**src/rtl/bomb_countdown_ctrl.sv**
```systemverilog
// Sequencing controller for a countdown device that drives an external counter register.
// Register commands are combinational so the counter moves on the same edge as the state.
module bomb_countdown_ctrl #(
    parameter int         WIDTH      = 4,
    parameter int         INIT_VALUE = 9,
    parameter int         MAX_VALUE  = 15,
    parameter logic [3:0] CODE       = 4'hA,
    parameter int         MAX_TRIES  = 3
) (
    input  logic             clk,
    input  logic             async_nreset,
    input  logic             btn_up,
    input  logic             btn_down,
    input  logic             btn_arm,
    input  logic             btn_disarm,
    input  logic             btn_clear,
    input  logic [3:0]       disarm_code,
    input  logic             tick,
    input  logic [WIDTH-1:0] count_in,
    output logic [1:0]       ctrl,
    output logic [WIDTH-1:0] load_value,
    output logic             armed,
    output logic             exploded,
    output logic             defused,
    output logic [1:0]       tries_left
);

    // state    | meaning
    // INIT     | load counter with INIT_VALUE, refill disarm attempts
    // SETUP    | user adjusts counter with up/down, may arm
    // ARMED    | counting down on tick, accepting disarm attempts
    // EXPLODED | terminal: timer ran out or attempts exhausted
    // DEFUSED  | terminal: correct code entered, counter frozen

    typedef enum logic [2:0] {
        ST_INIT,
        ST_SETUP,
        ST_ARMED,
        ST_EXPLODED,
        ST_DEFUSED
    } state_t;

    localparam logic [1:0]       CTRL_NONE  = 2'd0;
    localparam logic [1:0]       CTRL_LOAD  = 2'd1;
    localparam logic [1:0]       CTRL_INCR  = 2'd2;
    localparam logic [1:0]       CTRL_DECR  = 2'd3;
    localparam logic [WIDTH-1:0] INIT_V     = WIDTH'(INIT_VALUE);
    localparam logic [WIDTH-1:0] MAX_V      = WIDTH'(MAX_VALUE);
    localparam logic [WIDTH-1:0] CNT_ONE    = WIDTH'(1);
    localparam logic [1:0]       TRIES_FULL = 2'(MAX_TRIES);

    state_t     state_q, state_d;
    logic [1:0] tries_q, tries_d;
    logic       code_ok;
    logic       wrong_try;
    logic       count_zero;

    assign code_ok    = btn_disarm && (disarm_code == CODE);
    assign wrong_try  = btn_disarm && (disarm_code != CODE);
    assign count_zero = (count_in == '0);

    always_ff @(posedge clk or negedge async_nreset) begin
        if (!async_nreset) begin
            state_q <= ST_INIT;
            tries_q <= TRIES_FULL;
        end else begin
            state_q <= state_d;
            tries_q <= tries_d;
        end
    end

    always_comb begin
        state_d = state_q;
        tries_d = tries_q;
        ctrl    = CTRL_NONE;
        case (state_q)
            ST_INIT: begin
                ctrl    = CTRL_LOAD;
                tries_d = TRIES_FULL;
                state_d = ST_SETUP;
            end
            ST_SETUP: begin
                // Arming at zero is dropped so up/down still act in that cycle.
                if (btn_arm && !count_zero) begin
                    state_d = ST_ARMED;
                end else if (btn_up && !btn_down) begin
                    if (count_in < MAX_V) ctrl = CTRL_INCR;
                end else if (btn_down && !btn_up) begin
                    if (!count_zero) ctrl = CTRL_DECR;
                end
            end
            ST_ARMED: begin
                if (count_zero) begin
                    state_d = ST_EXPLODED;
                end else if (code_ok) begin
                    state_d = ST_DEFUSED;
                end else begin
                    // A wrong code and a tick in the same cycle both take effect.
                    if (tick) ctrl = CTRL_DECR;
                    if (wrong_try && tries_q != 2'd0) tries_d = tries_q - 2'd1;
                    if ((wrong_try && tries_q <= 2'd1) || (tick && count_in == CNT_ONE))
                        state_d = ST_EXPLODED;
                end
            end
            ST_EXPLODED, ST_DEFUSED: begin
                if (btn_clear) state_d = ST_INIT;
            end
            default: begin
                state_d = ST_INIT;
            end
        endcase
    end

    assign load_value = INIT_V;
    assign armed      = (state_q == ST_ARMED);
    assign exploded   = (state_q == ST_EXPLODED);
    assign defused    = (state_q == ST_DEFUSED);
    assign tries_left = tries_q;

endmodule

```
**config.mk**
```make
export PLATFORM = ihp-sg13g2
export DESIGN_NAME = bomb_countdown_ctrl
export DESIGN_NICKNAME = d
export VERILOG_FILES = /design/src/rtl/bomb_countdown_ctrl.sv
export SDC_FILE = /design/constraint.sdc
export NUM_CORES = 1
export LEC_CHECK = 0
export BUFFER_PORTS_ARGS = -buffer_cell sg13g2_buf_4
export CAP_MARGIN = 20
export CORE_AREA = 30 30 93 96
export CTS_CLUSTER_DIAMETER = 80
export CTS_CLUSTER_SIZE = 5
export DETAILED_ROUTE_END_ITERATION = 12
export DIE_AREA = 0 0 123 126
export SYNTH_ARGS = -nofsm -noshare
export SYNTH_HDL_FRONTEND = slang
export SYNTH_SLANG_ARGS = --single-unit
```
**constraint.sdc**
```tcl
create_clock -name clk -period 0.9 [get_ports clk]
set_clock_uncertainty 0.15 [all_clocks]
set_input_delay 0.045 -clock clk [delete_from_list [all_inputs] [get_ports clk]]
set_output_delay 0.045 -clock clk [all_outputs]
set_load 0.03 [all_outputs]
```
==> out/metrics.cfg <==
[clocking]
cts_buffers=3
clkTransAtPathRegs_ns=0.04
clkLatencyLatePin_ns=0.14
cts_tree=done
cts_max_level=1
cts_buffer_depth=2
cts_sinks=5
cts_root_buf=buf_2

[global_route]
grt_pass1_wl_um=3540
antenna_found_initial=0
grt_max_degree=8
track_usage=0.0220
globalRouteOverflowTotal=0
grt_pass1_vias=540

[power]
vdd_drop_max_uv=7590
fin_total_pwr_mw=1.28
p_leak_nw=170
power.density_nw_per_um2=939

[synth]
synth-seq-area-share=0.311
yosys_warnings=1
synth_xor_xnor_area_share=0
yosys.area_share.simple=0.436
synth_area_um2=787
synth_cell_type_count=23
synth_comb_area_leader=simple AND/OR/NAND/NOR gates
syn_area_per_cell_um2=12.3
synth_compound_area_frac=0.157
ys_ff_latch=5
synth.mux.area_fraction=0
syn_inst=64

[finish]
fillers=286
diodes=0
register_area_um2=250
area.growth.synth_to_final_pct=73.7
final_util=0.341
multi_input_area_um2=486
stdcell_count=111
num-nets-final=128
drive_gt1_frac=0.360

[critical_path]
path_class=reg2out
cp-start-kind=flip-flop
worstPathArrival_ns=0.88
path_cells=nand2b_2 > nor2_2 > a22oi_1 > o21ai_1 > buf_4
path_max_fanout=3
crit_slowest_cell=dfrbpq_2
end_kind=primary output
slowest_delay_ns=0.20
path_delay_family=flip-flops
cp_num_buf_inv=1
worst_ep_required_time_ns=0.70

[route]
vias=549
dr.pass1.iters=4
wl_um=2450
via_per_inst=4.95
drc=0
ant_nets=0
avgRoutedWirePerCell_um=22.1
first_iter_violations=43

[job]
drv_cap=0

[status]
violations=setup timing
status=finished, violations left

[place]
portBuffers=22
post-dp-hpwl_um=2160
routabilityCongestion=0.510
place_inst=103
place_ws_ns=-0.0612

[die]
dieWidth_um=123
die_h_um=126
taps=0
num_rows=17
die_area_um2=15500
io-pin-count=27
start_util=0.196
core_um2=4010

[sta]
rsz0062_at_grt=yes
fin_ws_ns=-0.172
period_needed_ns=1.07
tightest_slew_ns=0.191
max_slew_margin=0.924
setup_viol_count_final=7
finalCritPeriodShare=1.19
maxSlewViolCount=0
hold_viol_final=0
fmax_mhz=932
drv_fanout=0

[worst_hold_path]
min_path_type=in2reg

-- kinds of logic after synthesis --
family / Yosys count
buffers and inverters: 10
AND/OR/NAND/NOR: 35
flip-flops: 5
other: 2
AO/OA/AOI/OAI: 12
-- Yosys cell counts, drive strengths merged --
cell / n / share of area
o21ai: 7 / 0.081
inv: 6 / 0.041
dfrbpq: 5 / 0.31
nand2: 5 / 0.046
nand2b: 5 / 0.058
nand4: 5 / 0.069
nor3: 5 / 0.058
buf: 4 / 0.037
nor2b: 4 / 0.055
a22oi: 3 / 0.041
nor2: 3 / 0.032
and2: 2 / 0.025
and3: 2 / 0.032
nand3: 2 / 0.023
a21o: 1 / 0.016
a221oi: 1 / 0.018
and4: 1 / 0.018
or4: 1 / 0.018
tiehi: 1 / 0.0092
tielo: 1 / 0.0092
-- stage by stage --
stage	hold slack [ns]	instance area, um2	setup TNS (ns)
2_1_floorplan	-0.00799	816	-0.151
4_1_cts	0.0297	1360	-0.713
3_5_place_dp	0.0975	1240	-0.221
5_1_grt	0.0341	1370	-1.28
3_3_place_gp	0.0937	1240	-0.0920
6_report	0.0334	1370	-0.668
-- worst reg2reg max path: cells and delay by family, from the launching register on --
kind                   cells  stage delay, ns
AO/OA/AOI/OAI              1            0.06
AND/OR/NAND/NOR            3            0.32
buffers and inverters      2            0.14
flip-flops                 1            0.20
-- worst paths after layout --
| path | startpoint | end | slack (ns) | depth (start not counted) |
|---|---|---|---|---|
| worst max-delay path | state_q[2]$_DFFE_PN0P_ | ctrl[0] | -0.17 | 5 |
| worst min-delay path | btn_disarm | tries_left[1]$_DFFE_PN1P_ | 0.03 | 4 |
| worst max register to register | state_q[0]$_DFFE_PN0P_ | tries_left[0]$_DFFE_PN1P_ | -0.09 | 6 |
| worst min register to register | tries_left[0]$_DFFE_PN1P_ | tries_left[0]$_DFFE_PN1P_ | 0.16 | 2 |
| max in group asynchronous | async_nreset | tries_left[0]$_DFFE_PN1P_ | 0.25 | 2 |
| min in group asynchronous | async_nreset | state_q[1]$_DFFE_PN0P_ | 0.32 | 2 |
-- metal layers --
layer,routed length (um),global-route usage,up-vias
Metal1,-,-,317
Metal2,1380,0.0568,224
Metal3,1050,0.0342,8
Metal4,26,0,0
Metal5,0,0,-
-- cell usage in the layout, fill, tap and decap left out --
cell type / instances
nand2b_2: 1
nand2b_1: 4
a221oi_1: 1
inv_4: 2
a22oi_1: 3
and2_2: 1
dlygate4sd3_1: 2
or4_1: 1
buf_8: 2
nand2_1: 5
nand4_1: 5
nor3_1: 4
o21ai_1: 7
a21o_1: 1
inv_1: 5
and2_1: 1
nor2b_2: 2
nor2_2: 3
and4_1: 1
and3_1: 2
nand3_1: 2
tiehi: 2
nor3_2: 1
dfrbpq_1: 2
buf_1: 19
tielo: 2
buf_4: 20
buf_2: 5
nor2b_1: 2
dfrbpq_2: 3
-- state kept, by name (all words and copies together), names as in the netlist --
signal and count:
tries_left 2, state_q 3
-- timing repair --
item / CTS / global route
setup endpoints to repair: 7 / 10
gates resized for setup: 6 / 5
hold buffers: 2 / 0
cloned: 0 / 0
pin swaps: 3 / 2
hold endpoints to repair: 8 / 0
setup buffers: 3 / 2
-- power breakdown --
group | switching, mW | internal, mW
clock | 0.0559 | 0.0686
sequential | 0.0414 | 0.404
combinational | 0.377 | 0.337
-- area by class of cell --
cell class,count,share of cell area
clock buffers,3,0.0199
multi-input cells,47,0.355
repair buffers,45,0.385
flip-flops and latches,5,0.183
tie cells,4,0.0212
clock inverters,1,0.00398
inverters,6,0.0318
No activity file was read; power rests on OpenSTA's default activity.
